### src/rtl/mlp_seq_controller_if.sv
// Control/address bundle between the two-layer MLP sequencer and its BRAMs / MAC array.
interface mlp_seq_controller_if #(
    parameter int unsigned MAC_NUM  = 8,
    parameter int unsigned IN_ELEMS = 32,
    parameter int unsigned OUT_COLS = 8,
    parameter int unsigned L2_COLS  = 1
);
    localparam int unsigned K1 = IN_ELEMS / MAC_NUM;
    localparam int unsigned W1 = (K1 > 1) ? $clog2(K1) : 1;
    localparam int unsigned W2 = $clog2(OUT_COLS * K1);
    localparam int unsigned W3 = (L2_COLS * OUT_COLS > 1) ? $clog2(L2_COLS * OUT_COLS) : 1;
    localparam int unsigned WT = $clog2(OUT_COLS);

    logic          start_i;
    logic          abort_i;
    logic [W1-1:0] din1_addr_o;
    logic          din1_en_o;
    logic [W2-1:0] din2_addr_o;
    logic          din2_en_o;
    logic [W3-1:0] din3_addr_o;
    logic          din3_en_o;
    logic          temp_rd_en_o;
    logic          temp_wr_en_o;
    logic [WT-1:0] temp_addr_o;
    logic          mux_ctrl_o;
    logic          pu_en_o;
    logic          pu_valid_o;
    logic          pu_clear_o;
    logic          busy_o;
    logic          done_o;

    modport master (
        input  start_i, abort_i,
        output din1_addr_o, din1_en_o, din2_addr_o, din2_en_o, din3_addr_o, din3_en_o,
               temp_rd_en_o, temp_wr_en_o, temp_addr_o, mux_ctrl_o,
               pu_en_o, pu_valid_o, pu_clear_o, busy_o, done_o
    );

    modport slave (
        output start_i, abort_i,
        input  din1_addr_o, din1_en_o, din2_addr_o, din2_en_o, din3_addr_o, din3_en_o,
               temp_rd_en_o, temp_wr_en_o, temp_addr_o, mux_ctrl_o,
               pu_en_o, pu_valid_o, pu_clear_o, busy_o, done_o
    );
endinterface

### src/rtl/mlp_seq_controller.sv
// Two-layer MAC-array sequencer: layer 1 streams din1 x din2 into the temp buffer,
// layer 2 streams temp x din3 for L2_COLS columns. Every output is a flop.
module mlp_seq_controller #(
    parameter int unsigned MAC_NUM  = 8,
    parameter int unsigned IN_ELEMS = 32,
    parameter int unsigned OUT_COLS = 8,
    parameter int unsigned L2_COLS  = 1,
    parameter int unsigned RD_LAT   = 1
) (
    input  logic                 clk_i,
    input  logic                 rst_i,
    mlp_seq_controller_if.master bus
);
    localparam int unsigned K1   = IN_ELEMS / MAC_NUM;
    localparam int unsigned K2   = OUT_COLS;
    localparam int unsigned P1   = K1 + RD_LAT + 2;
    localparam int unsigned P2   = K2 + RD_LAT + 2;
    localparam int unsigned PMAX = (P1 > P2) ? P1 : P2;
    localparam int unsigned CMAX = (OUT_COLS > L2_COLS) ? OUT_COLS : L2_COLS;
    localparam int unsigned SW   = $clog2(PMAX);
    localparam int unsigned CW   = $clog2(CMAX);
    localparam int unsigned PW   = RD_LAT;
    localparam int unsigned W1   = (K1 > 1) ? $clog2(K1) : 1;
    localparam int unsigned W2   = $clog2(OUT_COLS * K1);
    localparam int unsigned W3   = (L2_COLS * OUT_COLS > 1) ? $clog2(L2_COLS * OUT_COLS) : 1;
    localparam int unsigned WT   = $clog2(OUT_COLS);

    localparam logic [SW-1:0] S1_LAST = SW'(P1 - 1);
    localparam logic [SW-1:0] S1_ISS  = SW'(K1);
    localparam logic [SW-1:0] S1_VAL  = SW'(K1 + RD_LAT);
    localparam logic [SW-1:0] S1_CLR  = SW'(K1 + RD_LAT + 1);
    localparam logic [SW-1:0] S2_LAST = SW'(P2 - 1);
    localparam logic [SW-1:0] S2_ISS  = SW'(K2);
    localparam logic [SW-1:0] S2_VAL  = SW'(K2 + RD_LAT);
    localparam logic [SW-1:0] S2_CLR  = SW'(K2 + RD_LAT + 1);
    localparam logic [CW-1:0] C1_LAST = CW'(OUT_COLS - 1);
    localparam logic [CW-1:0] C2_LAST = CW'(L2_COLS - 1);

    typedef enum logic [1:0] {ST_IDLE, ST_L1, ST_L2, ST_DONE} state_e;

    state_e        state_q, state_d;
    logic [SW-1:0] phase_q, phase_d;
    logic [CW-1:0] col_q, col_d;
    logic [PW-1:0] pipe_q, pipe_d;
    logic [W1-1:0] din1_addr_q, din1_addr_d;
    logic [W2-1:0] din2_addr_q, din2_addr_d;
    logic [W3-1:0] din3_addr_q, din3_addr_d;
    logic [WT-1:0] temp_addr_q, temp_addr_d;
    logic          din1_en_q, din1_en_d;
    logic          din2_en_q, din2_en_d;
    logic          din3_en_q, din3_en_d;
    logic          temp_rd_en_q, temp_rd_en_d;
    logic          temp_wr_en_q, temp_wr_en_d;
    logic          mux_ctrl_q, mux_ctrl_d;
    logic          pu_en_q, pu_en_d;
    logic          pu_valid_q, pu_valid_d;
    logic          pu_clear_q, pu_clear_d;
    logic          busy_q, busy_d;
    logic          done_q, done_d;
    logic          issue;
    logic          abort_hit;

    // Next state first, then the outputs are decoded from the next state so they land registered.
    always_comb begin
        state_d      = state_q;
        phase_d      = phase_q;
        col_d        = col_q;
        pipe_d       = '0;
        din1_addr_d  = din1_addr_q;
        din2_addr_d  = din2_addr_q;
        din3_addr_d  = din3_addr_q;
        temp_addr_d  = temp_addr_q;
        din1_en_d    = 1'b0;
        din2_en_d    = 1'b0;
        din3_en_d    = 1'b0;
        temp_rd_en_d = 1'b0;
        temp_wr_en_d = 1'b0;
        mux_ctrl_d   = 1'b0;
        pu_en_d      = 1'b0;
        pu_valid_d   = 1'b0;
        pu_clear_d   = 1'b0;
        busy_d       = 1'b0;
        done_d       = 1'b0;
        issue        = 1'b0;
        abort_hit    = 1'b0;

        unique case (state_q)
            ST_IDLE: begin
                if (bus.start_i) begin
                    state_d = ST_L1;
                    phase_d = '0;
                    col_d   = '0;
                end
            end
            ST_L1: begin
                if (bus.abort_i) begin
                    state_d   = ST_IDLE;
                    abort_hit = 1'b1;
                end else if (phase_q == S1_LAST) begin
                    phase_d = '0;
                    if (col_q == C1_LAST) begin
                        state_d = ST_L2;
                        col_d   = '0;
                    end else begin
                        col_d = col_q + CW'(1);
                    end
                end else begin
                    phase_d = phase_q + SW'(1);
                end
            end
            ST_L2: begin
                if (bus.abort_i) begin
                    state_d   = ST_IDLE;
                    abort_hit = 1'b1;
                end else if (phase_q == S2_LAST) begin
                    phase_d = '0;
                    if (col_q == C2_LAST) begin
                        state_d = ST_DONE;
                        col_d   = '0;
                    end else begin
                        col_d = col_q + CW'(1);
                    end
                end else begin
                    phase_d = phase_q + SW'(1);
                end
            end
            ST_DONE: state_d = ST_IDLE;
            default: state_d = ST_IDLE;
        endcase

        unique case (state_d)
            ST_L1: begin
                busy_d = 1'b1;
                if (phase_d < S1_ISS) begin
                    issue       = 1'b1;
                    din1_en_d   = 1'b1;
                    din2_en_d   = 1'b1;
                    din1_addr_d = W1'(phase_d);
                    din2_addr_d = W2'(int'(col_d) * int'(K1) + int'(phase_d));
                end
                if (phase_d == S1_VAL) begin
                    pu_valid_d   = 1'b1;
                    temp_wr_en_d = 1'b1;
                    temp_addr_d  = WT'(col_d);
                end
                if (phase_d == S1_CLR) pu_clear_d = 1'b1;
            end
            ST_L2: begin
                busy_d     = 1'b1;
                mux_ctrl_d = 1'b1;
                if (phase_d < S2_ISS) begin
                    issue        = 1'b1;
                    temp_rd_en_d = 1'b1;
                    din3_en_d    = 1'b1;
                    temp_addr_d  = WT'(phase_d);
                    din3_addr_d  = W3'(int'(col_d) * int'(K2) + int'(phase_d));
                end
                if (phase_d == S2_VAL) pu_valid_d = 1'b1;
                if (phase_d == S2_CLR) pu_clear_d = 1'b1;
            end
            ST_DONE: done_d = 1'b1;
            default: ;
        endcase

        // Issue enable delayed RD_LAT cycles to line up with BRAM read data.
        if (state_d == ST_L1 || state_d == ST_L2) begin
            pipe_d  = PW'({pipe_q, issue});
            pu_en_d = pipe_q[PW-1];
        end

        if (abort_hit) pu_clear_d = 1'b1;
    end

    always_ff @(posedge clk_i or posedge rst_i) begin
        if (rst_i) begin
            state_q      <= ST_IDLE;
            phase_q      <= '0;
            col_q        <= '0;
            pipe_q       <= '0;
            din1_addr_q  <= '0;
            din2_addr_q  <= '0;
            din3_addr_q  <= '0;
            temp_addr_q  <= '0;
            din1_en_q    <= 1'b0;
            din2_en_q    <= 1'b0;
            din3_en_q    <= 1'b0;
            temp_rd_en_q <= 1'b0;
            temp_wr_en_q <= 1'b0;
            mux_ctrl_q   <= 1'b0;
            pu_en_q      <= 1'b0;
            pu_valid_q   <= 1'b0;
            pu_clear_q   <= 1'b0;
            busy_q       <= 1'b0;
            done_q       <= 1'b0;
        end else begin
            state_q      <= state_d;
            phase_q      <= phase_d;
            col_q        <= col_d;
            pipe_q       <= pipe_d;
            din1_addr_q  <= din1_addr_d;
            din2_addr_q  <= din2_addr_d;
            din3_addr_q  <= din3_addr_d;
            temp_addr_q  <= temp_addr_d;
            din1_en_q    <= din1_en_d;
            din2_en_q    <= din2_en_d;
            din3_en_q    <= din3_en_d;
            temp_rd_en_q <= temp_rd_en_d;
            temp_wr_en_q <= temp_wr_en_d;
            mux_ctrl_q   <= mux_ctrl_d;
            pu_en_q      <= pu_en_d;
            pu_valid_q   <= pu_valid_d;
            pu_clear_q   <= pu_clear_d;
            busy_q       <= busy_d;
            done_q       <= done_d;
        end
    end

    assign bus.din1_addr_o  = din1_addr_q;
    assign bus.din1_en_o    = din1_en_q;
    assign bus.din2_addr_o  = din2_addr_q;
    assign bus.din2_en_o    = din2_en_q;
    assign bus.din3_addr_o  = din3_addr_q;
    assign bus.din3_en_o    = din3_en_q;
    assign bus.temp_rd_en_o = temp_rd_en_q;
    assign bus.temp_wr_en_o = temp_wr_en_q;
    assign bus.temp_addr_o  = temp_addr_q;
    assign bus.mux_ctrl_o   = mux_ctrl_q;
    assign bus.pu_en_o      = pu_en_q;
    assign bus.pu_valid_o   = pu_valid_q;
    assign bus.pu_clear_o   = pu_clear_q;
    assign bus.busy_o       = busy_q;
    assign bus.done_o       = done_q;
endmodule

### src/flat_wrapper.sv
// flat-port wrapper written by rule: the top's interface ports become plain ports
module mlp_seq_controller_flat 
#(
    parameter int unsigned MAC_NUM  = 8,
    parameter int unsigned IN_ELEMS = 32,
    parameter int unsigned OUT_COLS = 8,
    parameter int unsigned L2_COLS  = 1,
    parameter int unsigned RD_LAT   = 1
)
  (clk_i, rst_i, bus_start_i, bus_abort_i, bus_din1_addr_o, bus_din1_en_o, bus_din2_addr_o, bus_din2_en_o, bus_din3_addr_o, bus_din3_en_o, bus_temp_rd_en_o, bus_temp_wr_en_o, bus_temp_addr_o, bus_mux_ctrl_o, bus_pu_en_o, bus_pu_valid_o, bus_pu_clear_o, bus_busy_o, bus_done_o);
  mlp_seq_controller_if #(.MAC_NUM(MAC_NUM), .IN_ELEMS(IN_ELEMS), .OUT_COLS(OUT_COLS), .L2_COLS(L2_COLS)) bus_i ();
  input  logic clk_i;
  input  logic rst_i;
  input wire logic [$bits(bus_i.start_i)-1:0] bus_start_i;
  input wire logic [$bits(bus_i.abort_i)-1:0] bus_abort_i;
  output wire logic [$bits(bus_i.din1_addr_o)-1:0] bus_din1_addr_o;
  output wire logic [$bits(bus_i.din1_en_o)-1:0] bus_din1_en_o;
  output wire logic [$bits(bus_i.din2_addr_o)-1:0] bus_din2_addr_o;
  output wire logic [$bits(bus_i.din2_en_o)-1:0] bus_din2_en_o;
  output wire logic [$bits(bus_i.din3_addr_o)-1:0] bus_din3_addr_o;
  output wire logic [$bits(bus_i.din3_en_o)-1:0] bus_din3_en_o;
  output wire logic [$bits(bus_i.temp_rd_en_o)-1:0] bus_temp_rd_en_o;
  output wire logic [$bits(bus_i.temp_wr_en_o)-1:0] bus_temp_wr_en_o;
  output wire logic [$bits(bus_i.temp_addr_o)-1:0] bus_temp_addr_o;
  output wire logic [$bits(bus_i.mux_ctrl_o)-1:0] bus_mux_ctrl_o;
  output wire logic [$bits(bus_i.pu_en_o)-1:0] bus_pu_en_o;
  output wire logic [$bits(bus_i.pu_valid_o)-1:0] bus_pu_valid_o;
  output wire logic [$bits(bus_i.pu_clear_o)-1:0] bus_pu_clear_o;
  output wire logic [$bits(bus_i.busy_o)-1:0] bus_busy_o;
  output wire logic [$bits(bus_i.done_o)-1:0] bus_done_o;
  assign bus_i.start_i = bus_start_i;
  assign bus_i.abort_i = bus_abort_i;
  assign bus_din1_addr_o = bus_i.din1_addr_o;
  assign bus_din1_en_o = bus_i.din1_en_o;
  assign bus_din2_addr_o = bus_i.din2_addr_o;
  assign bus_din2_en_o = bus_i.din2_en_o;
  assign bus_din3_addr_o = bus_i.din3_addr_o;
  assign bus_din3_en_o = bus_i.din3_en_o;
  assign bus_temp_rd_en_o = bus_i.temp_rd_en_o;
  assign bus_temp_wr_en_o = bus_i.temp_wr_en_o;
  assign bus_temp_addr_o = bus_i.temp_addr_o;
  assign bus_mux_ctrl_o = bus_i.mux_ctrl_o;
  assign bus_pu_en_o = bus_i.pu_en_o;
  assign bus_pu_valid_o = bus_i.pu_valid_o;
  assign bus_pu_clear_o = bus_i.pu_clear_o;
  assign bus_busy_o = bus_i.busy_o;
  assign bus_done_o = bus_i.done_o;
  mlp_seq_controller #(.MAC_NUM(MAC_NUM), .IN_ELEMS(IN_ELEMS), .OUT_COLS(OUT_COLS), .L2_COLS(L2_COLS), .RD_LAT(RD_LAT)) u_core (.clk_i(clk_i), .rst_i(rst_i), .bus(bus_i));
endmodule
### config.mk
export PLATFORM = ihp-sg13g2
export DESIGN_NAME = mlp_seq_controller_flat
export DESIGN_NICKNAME = d
export VERILOG_FILES = /design/src/rtl/mlp_seq_controller_if.sv /design/src/rtl/mlp_seq_controller.sv /design/src/flat_wrapper.sv
export SDC_FILE = /design/constraint.sdc
export NUM_CORES = 1
export LEC_CHECK = 0
export ABC_AREA = 1
export BUFFER_PORTS_ARGS = -buffer_cell sg13g2_buf_4
export CAP_MARGIN = 20
export CELL_PAD_IN_SITES_DETAIL_PLACEMENT = 0
export CELL_PAD_IN_SITES_GLOBAL_PLACEMENT = 1
export CORE_ASPECT_RATIO = 0.75
export CORE_MARGIN = 25
export CORE_UTILIZATION = 46
export CTS_BUF_LIST = sg13g2_buf_16
export DETAILED_ROUTE_END_ITERATION = 10
export MAX_ROUTING_LAYER = Metal4
export PLACE_DENSITY = 0.86
export SYNTH_ARGS = -nofsm -noshare
export SYNTH_HDL_FRONTEND = slang
export SYNTH_SLANG_ARGS = --single-unit
### constraint.sdc
create_clock -name clk_i -period 3.3 [get_ports clk_i]
set_input_delay 0 -clock clk_i [delete_from_list [all_inputs] [get_ports clk_i]]
set_output_delay 0 -clock clk_i [all_outputs]
set_load 0.02 [all_outputs]
* Yosys cells after proc, flatten, opt, wreduce, memory -nomap -nowiden *
Index checks and enable logic that the tools add are counted.

word-level totals
  memories = 0
  memory bits (writable) = 0
  input port bits = 4
  output and inout port bits = 24
  bits in registers = 32
  memory bits (read-only) = 0
  bits in latches = 0

operators by class
  eq/ne operators = 15
  $add $sub $neg = 4
  bitwise logic cells = 0
  shift-type cells = 0
  reductions and logical operators = 9
  order comparisons = 2
  divide/modulo/power cells = 0
  mux-type cells = 45
  $mul = 0

operator list
  operator                                               number
  two-way mux 3 bit                                      9
  two-way mux 4 bit                                      5
  two-way mux 1 bit                                      17
  two-way mux 2 bit                                      7
  == test 4 x 3 -> 1 bit, second input constant          3
  == test 4 bit, second input constant                   3
  case mux 4 bit (3 select lines)                        1
  case mux 3 bit (3 select lines)                        1
  == test 2 bit, second input constant                   4
  case mux 2 bit (4 select lines)                        1
  case mux 1 bit (2 select lines)                        3
  case mux 3 bit (2 select lines)                        1
  adder 5 x 4 -> 5 bit                                   1
  adder 4 x 1 -> 4 bit, second input constant            1
  == test 2 x 1 -> 1 bit, second input constant          2
  < comparator 4 x 3 -> 1 bit, second input constant     1
  < comparator 4 bit, second input constant              1
  inequality test 2 x 1 -> 1 bit, second input constant  2
  AND reduction 2 bit                                    2
  OR reduction 2 bit                                     2
  adder 1 x 3 -> 3 bit, first input constant             1
  adder 3 x 1 -> 3 bit, second input constant            1
  == test 3 bit, second input constant                   1
  logical NOT 3 bit                                      1
  other kinds (4)                                        4

* Logic depth before layout (Yosys ltp) *
Gate-level depths: netlist of the first run.

  depth in word-level cells = 8
  mapped depth = 14
  depth with buffers taken out = 14

* Least setup slack after synthesis of the first run *
Ideal clock, no wire load.

  path kind = reg-to-reg
  from = reg u_core.phase_q[1]
  to = reg u_core.temp_addr_q[2] (netlist: u_core.bus.temp_addr_o[2])
  required time = 3.172 ns
  library setup time = 0.128 ns
  path slack = 2.066 ns
  buffers on the path = 0
  stages on the path, launching flop included = 14
  data arrival time = 1.105 ns
  cells stage by stage = dfrbpq_1 inv_4 nor2_2 and2_1 nand2_1 a22oi_1 nand2_2 nor2b_2 inv_4 nor2_2 inv_4 nand2_2 nand2_1 o21ai_1

on the way
  longest elaborated chain between the ends = 7

RTL lines
  what                                                                                          RTL line                                             RTL
  start, declared                                                                               mlp_seq_controller.sv:42                             logic [SW-1:0] phase_q, phase_d;
  start signal, assigned                                                                        mlp_seq_controller.sv:197                            phase_q <= phase_d;
  == test 4 bit / == test 4 x 3 -> 1 bit (equally long branches)                                mlp_seq_controller.sv:115, mlp_seq_controller.sv:99
  two-way mux 2 bit, on equally long branches                                                   mlp_seq_controller.sv:115, mlp_seq_controller.sv:99
  two-way mux 2 bit, on equally long branches                                                   mlp_seq_controller.sv:112, mlp_seq_controller.sv:96
  case mux 2 bit (4 select lines) (*)                                                           mlp_seq_controller.sv:87                             unique case (state_q)
  via u_core.state_d[0]                                                                         mlp_seq_controller.sv:41                             state_e state_q, state_d;
  == test 2 x 1 -> 1 bit / == test 2 bit (equally long branches)                                mlp_seq_controller.sv:131                            unique case (state_d)
  inequality test 2 x 1 -> 1 bit (no source line) / nonzero test 2 bit (equally long branches)  n/a
  AND reduction 3 bit (no source line)                                                          n/a
  end signal, assigned                                                                          mlp_seq_controller.sv:203                            temp_addr_q <= temp_addr_d;
  end, declared                                                                                 mlp_seq_controller.sv:48                             logic [WT-1:0] temp_addr_q, temp_addr_d;

Mark *: on every way through the listed nets, which the timed path passes. The rest lies on a longest branch. The select of a mux whose other input is x is not followed.
A chain may end at the register's enable or synchronous reset.

* Worst setup path after layout of the first run *
  from = reg u_core.phase_q[3]
  to = reg u_core.din2_addr_q[4] (netlist: u_core.bus.din2_addr_o[4])

on the way
  longest elaborated chain between the ends = 6

RTL lines
  what                                          RTL line                                              RTL
  adder 4 x 1 -> 4 bit (tied with other cells)  mlp_seq_controller.sv:108, mlp_seq_controller.sv:124
  two-way mux 4 bit, on equally long branches   mlp_seq_controller.sv:115, mlp_seq_controller.sv:99
  two-way mux 4 bit, on equally long branches   mlp_seq_controller.sv:112, mlp_seq_controller.sv:96
  case mux 4 bit (3 select lines) (*)           mlp_seq_controller.sv:87
  via u_core.phase_d[3]                         mlp_seq_controller.sv:42
  < comparator 4 x 3 -> 1 bit                   mlp_seq_controller.sv:134                             if (phase_d < S1_ISS) begin
  AND reduction 2 bit (no source line)          n/a
  end signal, assigned                          mlp_seq_controller.sv:201                             din2_addr_q <= din2_addr_d;
  end, declared                                 mlp_seq_controller.sv:46                              logic [W2-1:0] din2_addr_q, din2_addr_d;

Mark *: on every way through the listed nets, which the timed path passes. The rest lies on a longest branch.

==> impl_summary.md, run 1 <==
Finish
Counting the fill cells in the layout gives around 290. After routing the design area is 3549 um2. The multi-input combinational cells in the finished layout cover a total of 1029 um2. The number of antenna diodes in the final layout is 0.

For this run, the post-layout net count is 229. The share of the core filled with cells is 62.53%. The signed area change from the synthesized netlist to the final layout is 29.97%. After the flow finishes, the layout carries non-filler instances totaling 225. The library cell used most frequently in the layout, excluding fill and tap cells, is nand2_1. Cells with a size suffix above 1 make up 24.89% of the layout. Leaving out fill and tap cells, the most frequent cells in the layout are 38 x nand2_1, 30 x dfrbpq_1, 28 x inv_1, 27 x buf_4, 19 x nor2_1. Registers take 1470 um2.

Routing
The first-pass detailed-route iteration total is 4. The residual DRC count is 0. The sum of Metal3 wire segment lengths after detailed routing is 2353 um.

The routed layout has 1252 vias. In this run, the number of DRC markers left after iteration 0 of detailed routing was ~80. For this block, wires on Metal2 add up to 2724 um. The Metal4 layer wire length in the routed design is ~130 um. In this run the remaining antenna-violating nets after routing total 0. After detailed routing, the total wire length is around 5200 um. The number of vias per cell is 5.564. The per-cell routed wire length is 23.13 um.

Place
The count of input and output buffers is 27. The placed cell area is 3130 um2. The congestion estimate from routability-driven global placement came to 0.6288.

The number of cells in the design after placement is ~210. The HPWL after detailed placement is roughly 4200 um. The worst slack at placement is 1.781 ns.

Global routing
The initial antenna violation count is 0. The overall fraction of global-route tracks in use is under 10%. The number of global-route vias before repair is 1384. The pin count of the biggest net entering global routing is 9.

The first global-routing pass estimated 8740 um of wire. Global routing finished with a remaining overflow of 0.

Yosys
The synthesized area per cell is between 10 and 15 um2. The synthesized netlist occupies a cell area of 2731 um2. Summing the areas of all and, or, nand and nor instances in the mapped netlist gives 27.77% of the synthesized area.

The gate count after technology mapping is 186. The flip-flop cell with the highest count after synthesis is dfrbpq_1. The combinational family with the most area after synthesis is simple AND/OR/NAND/NOR gates. The count of distinct cell types in the synthesized netlist is 23. In the synthesized netlist, mux cells make up 0% of the area. For this run, the number of Yosys warnings is 1. The number of synthesized register bits is 30.

The share of the yosys chip area belonging to registers is 53.82%. The number of nets handed over by synthesis was 190. The synthesized netlist devotes 1.063% of its cell area to XOR and XNOR gates.

Summing the areas of all compound-gate instances in the mapped netlist gives a little under 9% of the synthesized area.

Clock network
Counting the buffers created by CTS gives 9. Clock-pin slew was measured on the worst setup and hold paths at around 0.020 ns. The H-tree was split into 3 levels. The library cell used as clock root buffer is buf_16.

The number of hold buffers added after CTS was 0. The number of clock sinks is 30. Once the clock tree was built, the resizer swapped 0 gates to a different size.

The source-to-sink clock delay at the later pin of the worst-skew pair is 0.16 ns. The buffer depth of the longest clock path is 2. The number of setup buffers added after CTS is 0.

TritonCTS built the clock tree.

Power and ir drop
The worst ir drop on vdd is approximately 1.7 mV. For this design the ratio of total power to cell area is between 300 and 400 nW/um2. For this design the static power due to leakage is around 0.16 uW.

Floorplanning
The flow inserted 0 tap cells. The width of the die is 139.0 um. The height of the die is 116.7 um.

The number of placement rows is 17. The boundary pin count is 28. The initial core utilization is 48.11%. The area of the die is 16220 um2. After floorplanning, the core was sized to cover 5675 um2.

STA
The final setup violation count is 0. After routing, the total negative slack on setup checks comes to 0 ns. Once routing completed, OpenROAD measured the worst setup slack at 1.748 ns. Setup repair after global routing left no endpoint under its margin. The worst slew margin relative to its limit is 90.58%. Static timing analysis puts the maximum clock frequency at 644.5 MHz. The time the final worst path needs with I/O delays and setup is between 1.5 and 2 ns.

The transition time at the pin with the least slew margin is 0.2363 ns. The number of max-slew violations in the final report is 0. The number of max-fanout violations in the final report is 0.

The final critical path takes up 47.02% of the cycle. The final count of hold timing violations is 0. Across the routed clock network, the largest skew measured is 0.004304 ns.

Critical path
Of all nets on the critical path, the largest fanout is 8. The most numerous cell type found on the critical path is nand2_1. The critical-path cell with the highest stage delay is dfrbpq_1.

The cell family contributing the most delay on the critical path is simple AND/OR/NAND/NOR gates. The worst register-to-register path has a depth of 11. The worst setup path is launched from a flop. The data arrival time of the worst path is ~1.6 ns.

The data required time of the worst path is 3.34 ns. The count of cell instances traversed by the critical path is 11. The largest stage delay on the critical path is 0.20 ns. The number of buffers and inverters on the critical path is 3.

The worst setup path is captured at a flop. The signal on the critical path passes through inv_1 > nor2_1 > nand3_1 > nand2_1 > nand2_1 > a21oi_1 > inv_2 > nor3_2 > buf_1 > nand3_1 > nand2_1. The critical path is of the flop to flop type.

Worst hold path
The worst hold path class is input port to flop. The worst hold path passes through 3 cells.

Status
The run finished with clean final reports.

Run
The tool flagged a number of max-cap violations equal to 0.
## tightest hold or removal path: stages
cell	delay [ns]
buf_4	0.07
inv_2	0.06
o21ai_1	0.07
## synthesized netlist by cell type, types with 2 or more instances
| library cell | count | area [um2] |
|---|---|---|
| xnor2_1 | 2 | 29.03 |
| inv_1 | 26 | 141.5 |
| nor2_2 | 6 | 65.32 |
| nand3_1 | 13 | 117.9 |
| inv_2 | 4 | 29.03 |
| nand2_1 | 38 | 275.8 |
| o21ai_1 | 14 | 127.0 |
| inv_4 | 3 | 32.66 |
| and2_1 | 2 | 18.14 |
| dfrbpq_1 | 30 | 1470 |
| nor2b_1 | 2 | 18.14 |
| buf_1 | 4 | 29.03 |
| nand2_2 | 5 | 54.43 |
| a21oi_1 | 10 | 90.72 |
| nor2_1 | 19 | 137.9 |
## layout make-up
cell class	count	share of cell area [%]
Clock inverter	2	0.3067
Timing Repair Buffer	32	12.07
Inverter	33	5.726
Multi-Input combinational cell	119	28.99
Clock buffer	9	11.50
Sequential cell	30	41.41
## report_power, final
part / switching [uW] / internal (uW)
registers: 33.8 / 590
logic: 147 / 105
clock network: 134 / 397
total: 315 / 1090
## metrics by stage
stage	hold slack, ns	power, uW
after floorplan	0.1328	764.1
after global placement	0.2349	880.9
after detailed placement	0.2349	883.1
after CTS	0.06784	1418
after global routing	0.09100	1467
final	0.07892	1407
## routing by layer
| layer | part of all wire (%) | global-route usage, % |
|---|---|---|
| Metal2 | 52 | 12.14 |
| Metal3 | 45 | 7.752 |
| Metal4 | 2.4 | 0 |
| Metal5 | 0 | - |
## worst paths after layout
check	startpoint	endpoint	slack [ns]
setup / recovery	u_core.phase_q[3]	u_core.bus.din2_addr_o[4]	1.75
setup reg to reg	u_core.phase_q[3]	u_core.bus.din2_addr_o[4]	1.75
hold reg to reg	u_core.pipe_q	u_core.bus.pu_en_o	0.26
max in group asynchronous	rst_i	u_core.bus.din3_addr_o[2]	2.46
hold / removal	bus_abort_i	u_core.bus.pu_clear_o	0.08
min in group asynchronous	rst_i	u_core.col_q[0]	0.16
## sequential cells by signal (all words and copies together) (netlist names), 2 cells and up
register                flops
u_core.col_q                3
u_core.state_q              2
u_core.bus.temp_addr_o      3
u_core.bus.din2_addr_o      5
u_core.bus.din3_addr_o      3
u_core.phase_q              4
## kinds of logic after synthesis
group                  after synthesis
AND/OR/NAND/NOR                     91
buffers and inverters               37
flip-flops                          30
AO/OA/AOI/OAI                       26
XOR/XNOR                             2
Note: power is estimated with default switching activity, not from simulation.
==> run 2: changes to the inputs <==
--- a/config.mk
+++ b/config.mk
@@ -12,11 +12,11 @@
 export CELL_PAD_IN_SITES_GLOBAL_PLACEMENT = 1
 export CORE_ASPECT_RATIO = 0.75
 export CORE_MARGIN = 25
-export CORE_UTILIZATION = 46
+export CORE_UTILIZATION = 39
 export CTS_BUF_LIST = sg13g2_buf_16
 export DETAILED_ROUTE_END_ITERATION = 10
 export MAX_ROUTING_LAYER = Metal4
-export PLACE_DENSITY = 0.86
+export PLACE_DENSITY = 0.78
 export SYNTH_ARGS = -nofsm -noshare
 export SYNTH_HDL_FRONTEND = slang
 export SYNTH_SLANG_ARGS = --single-unit
==> constraint.sdc (replaced) <==
create_clock -name clk_i -period 1.2 [get_ports clk_i]
set_input_delay 0 -clock clk_i [delete_from_list [all_inputs] [get_ports clk_i]]
set_output_delay 0 -clock clk_i [all_outputs]
set_load 0.02 [all_outputs]
==> run 2 against run 1 <==
The run now ends with setup timing unresolved; sequential share of layout area decreased by 7.6 points; register-to-register slack worse by 1.9 ns; maximum frequency increased by 15%; final cell count up 38%; combinational power increased to 3.9 times the previous value; critical path depth is 1 higher; largest power group unchanged.
==> impl_summary.md, run 2 (synthesis gave the netlist of run 1 again) <==
Status
The flow ran to the end, but the final reports show violations. The final reports fail on setup timing.

Floorplanning
The number of tapcells is 0 (unchanged). The height of the die came to 122.5 um (+4.9%). The initial core utilization is 41.81% (-6.3 points). The boundary pin count was 28 (unchanged). The area of the placeable core is 6532 um2 (+15%).

The number of placement rows was 18 (+1). The area of the die is 17960 um2 (+11%). The width of the die was 146.6 um (+5.5%).

Clock network
The TritonCTS clock tree is built. The number of H-tree levels is 3 (unchanged). The source-to-sink clock delay at the later pin of the worst-skew pair is 0.16 ns (about the same). The hold buffer count at cts is 0 (unchanged).

The clock transition at the registers of the reported paths is 0.02 ns (about the same). The CTS buffer count was 9 (unchanged). The tree is rooted in a buf_16. The buffer depth of the longest clock path was 2 (unchanged). The number of clock sinks is 30 (unchanged).

Finish
The most common library cell in the layout ignoring fill and taps is buf_1. The number of nets in the layout is 309 (+35%). The antenna diode count is 0 (unchanged). The cell area after layout is 4353 um2 (+23%). From synthesis to final layout, the design area changed by 59.40%. The top cell types in the final layout, fill and taps aside, are 69 x buf_1, 28 x buf_4, 28 x dfrbpq_1, 27 x inv_1, 24 x nand2_1. The layout filler cell count is 322 (+11%). The share of layout cells above drive strength 1 came to 35.48% (+11 points).

The flip-flop count of the largest register after layout is 5 (unchanged).

Power and ir drop
The post-layout total power is 4196 uW (+200%). The worst ir drop on vdd was 14.54 mV (+740%). The power per unit of standard cell area came to 964.0 nW/um2 (+140%).

The leakage dissipation is 0.1739 uW (+7.6%).

STA
The worst slew margin relative to its limit came to 91.42% (+0.84 points). The highest achievable clock rate is 741.0 MHz (+15%). The final count of hold timing violations is 0 (unchanged). The post-route worst setup slack is -0.1496 ns (-1.898 ns). The number of max-slew violations in the final report came to 0 (unchanged). The time the final worst path needs with I/O delays and setup came to 1.350 ns (-0.2019 ns).

The worst setup skew after layout is 0.006345 ns (+0.002041 ns). The final setup violation count is 18 (+18). Setup repair after global routing could not meet its margin everywhere. The hold slack was 0.1348 ns (+0.05583 ns).

The number of max-fanout violations in the final report was 0 (unchanged). The transition time at the pin with the least slew margin is 0.2152 ns (-0.02102 ns). The fraction of the cycle the final worst path needs is 112.5% (+65 points).

Critical path
The element type at the critical path end is a flop. The data required time of the worst path came to 1.23 ns (-2.11 ns). The slowest stage of the critical path is the dfrbpq_2 cell. The length in cells of the worst reg-to-reg path is 12 (+1). The type of the setup path with the least slack is flop to flop.

The category of the worst setup path launch point is a flop. The largest stage delay on the critical path came to 0.20 ns (about the same). The data arrival time of the worst path is 1.38 ns (-0.21 ns). Walking the worst path, the cells encountered are inv_2 > nor2_2 > and2_2 > nand2_2 > a22oi_1 > nand2_2 > nor2b_2 > buf_2 > nor2_2 > nor3_2 > o21ai_1 > o21ai_1. The maximum fanout along the worst path is 4 (-4).

Routing
The total length of routed wires was 6709 um (+29%). The first-iteration detailed-routing DRC count is 126 (+59%). The number of vias per cell is 5.290 (-4.9%).

The count of vias placed by the detailed router was 1640 (+31%). The residual DRC count was 0 (unchanged). The first-pass detailed-route iteration total is 4 (unchanged). The remaining antenna violation count after routing is 0 (unchanged). The per-cell routed wire length is 21.64 um (-6.4%).

Worst hold path
The cell count of the worst hold path is 4 (+1). The tightest min-delay check is of the input port to flop type.

Global routing
The global-route wire length before repair is 10500 um (+20%). The pin count of the biggest net entering global routing came to 9 (unchanged). The overall fraction of global-route tracks in use came to 7.101% (+0.37 points). The global-route congestion overflow total was 0 (unchanged). The initial antenna violation count is 0 (unchanged). The number of global-route vias before repair is 1646 (+19%).

Place
The placed cell area was 3571 um2 (+14%). The count of input and output buffers is 27 (unchanged). The final estimated routing congestion in global placement is 0.5731 (-8.9%). The worst slack at placement is -0.1419 ns (-1.923 ns). The HPWL after detailed placement is 4973 um (+19%).

Run
The count of max-cap constraint violations was 0 (unchanged).
-- run 2: changes by cell type in the layout (fill, tap and decap cells not counted), moves of 5 or more --
cell,previous run,this run
buf_2,0,13
nand2_1,38,24
a21oi_1,10,5
buf_1,5,69
nand2_2,5,19
inv_2,4,10
nor2_1,19,11
nor2_2,6,14
a21oi_2,0,5
-- run 2: power by group --
group | total, uW | switching (uW) | internal, uW
Sequential | 1720 | 86.8 | 1630
Clock | 1480 | 380 | 1100
Combinational | 994 | 542 | 452
Total | 4200 | 1010 | 3190
-- run 2: metrics by stage --
stage,TNS (ns),instances,utilization (%)
floorplan,-0.04087,186,-
global placement,-0.7252,271,54.67
detailed placement,-1.403,271,54.67
CTS,-1.453,299,63.81
global route,-3.965,310,66.64
finish,-1.833,310,66.64
-- run 2: worst max-delay path: cells and delay by family (launching register included) --
| kind | cells | cell delay (ns) |
|---|---|---|
| compound gates | 3 | 0.27 |
| buf+inv | 2 | 0.15 |
| flops | 1 | 0.20 |
| simple gates | 7 | 0.61 |
-- run 2: what timing repair did --
item	CTS	global route
pin swaps	10	16
endpoints found under the setup margin	15	24
gates resized for setup	16	31
setup buffers	13	11
-- run 2: worst paths after layout --
path	startpoint	end	slack, ns
max	u_core.phase_q[2]	u_core.bus.pu_clear_o	-0.15
min	bus_abort_i	u_core.bus.pu_clear_o	0.13
max reg2reg	u_core.phase_q[2]	u_core.bus.pu_clear_o	-0.15
min reg2reg	u_core.pipe_q	u_core.bus.pu_en_o	0.26
max in group asynchronous	rst_i	u_core.phase_q[3]	0.68
min in group asynchronous	rst_i	u_core.bus.din2_addr_o[1]	0.19
-- run 2: per-layer routing --
| metal | track usage, % | vias up | wire [um] |
|---|---|---|---|
| Metal4 | 0.07448 | 0 | 308 |
| Metal3 | 7.998 | 72 | 2754 |
| Metal5 | - | - | 0 |
| Metal2 | 12.98 | 718 | 3646 |
| Metal1 | - | 850 | - |
-- run 2: area by class of cell --
cell class | count | area, um2 | share of cell area [%]
multi-input cells | 119 | 1147 | 26.34
inverters | 33 | 214.1 | 4.919
clock inverters | 7 | 38.10 | 0.8754
repair buffers | 112 | 1072 | 24.64
clock buffers | 9 | 408.2 | 9.379
flip-flops and latches | 30 | 1473 | 33.85
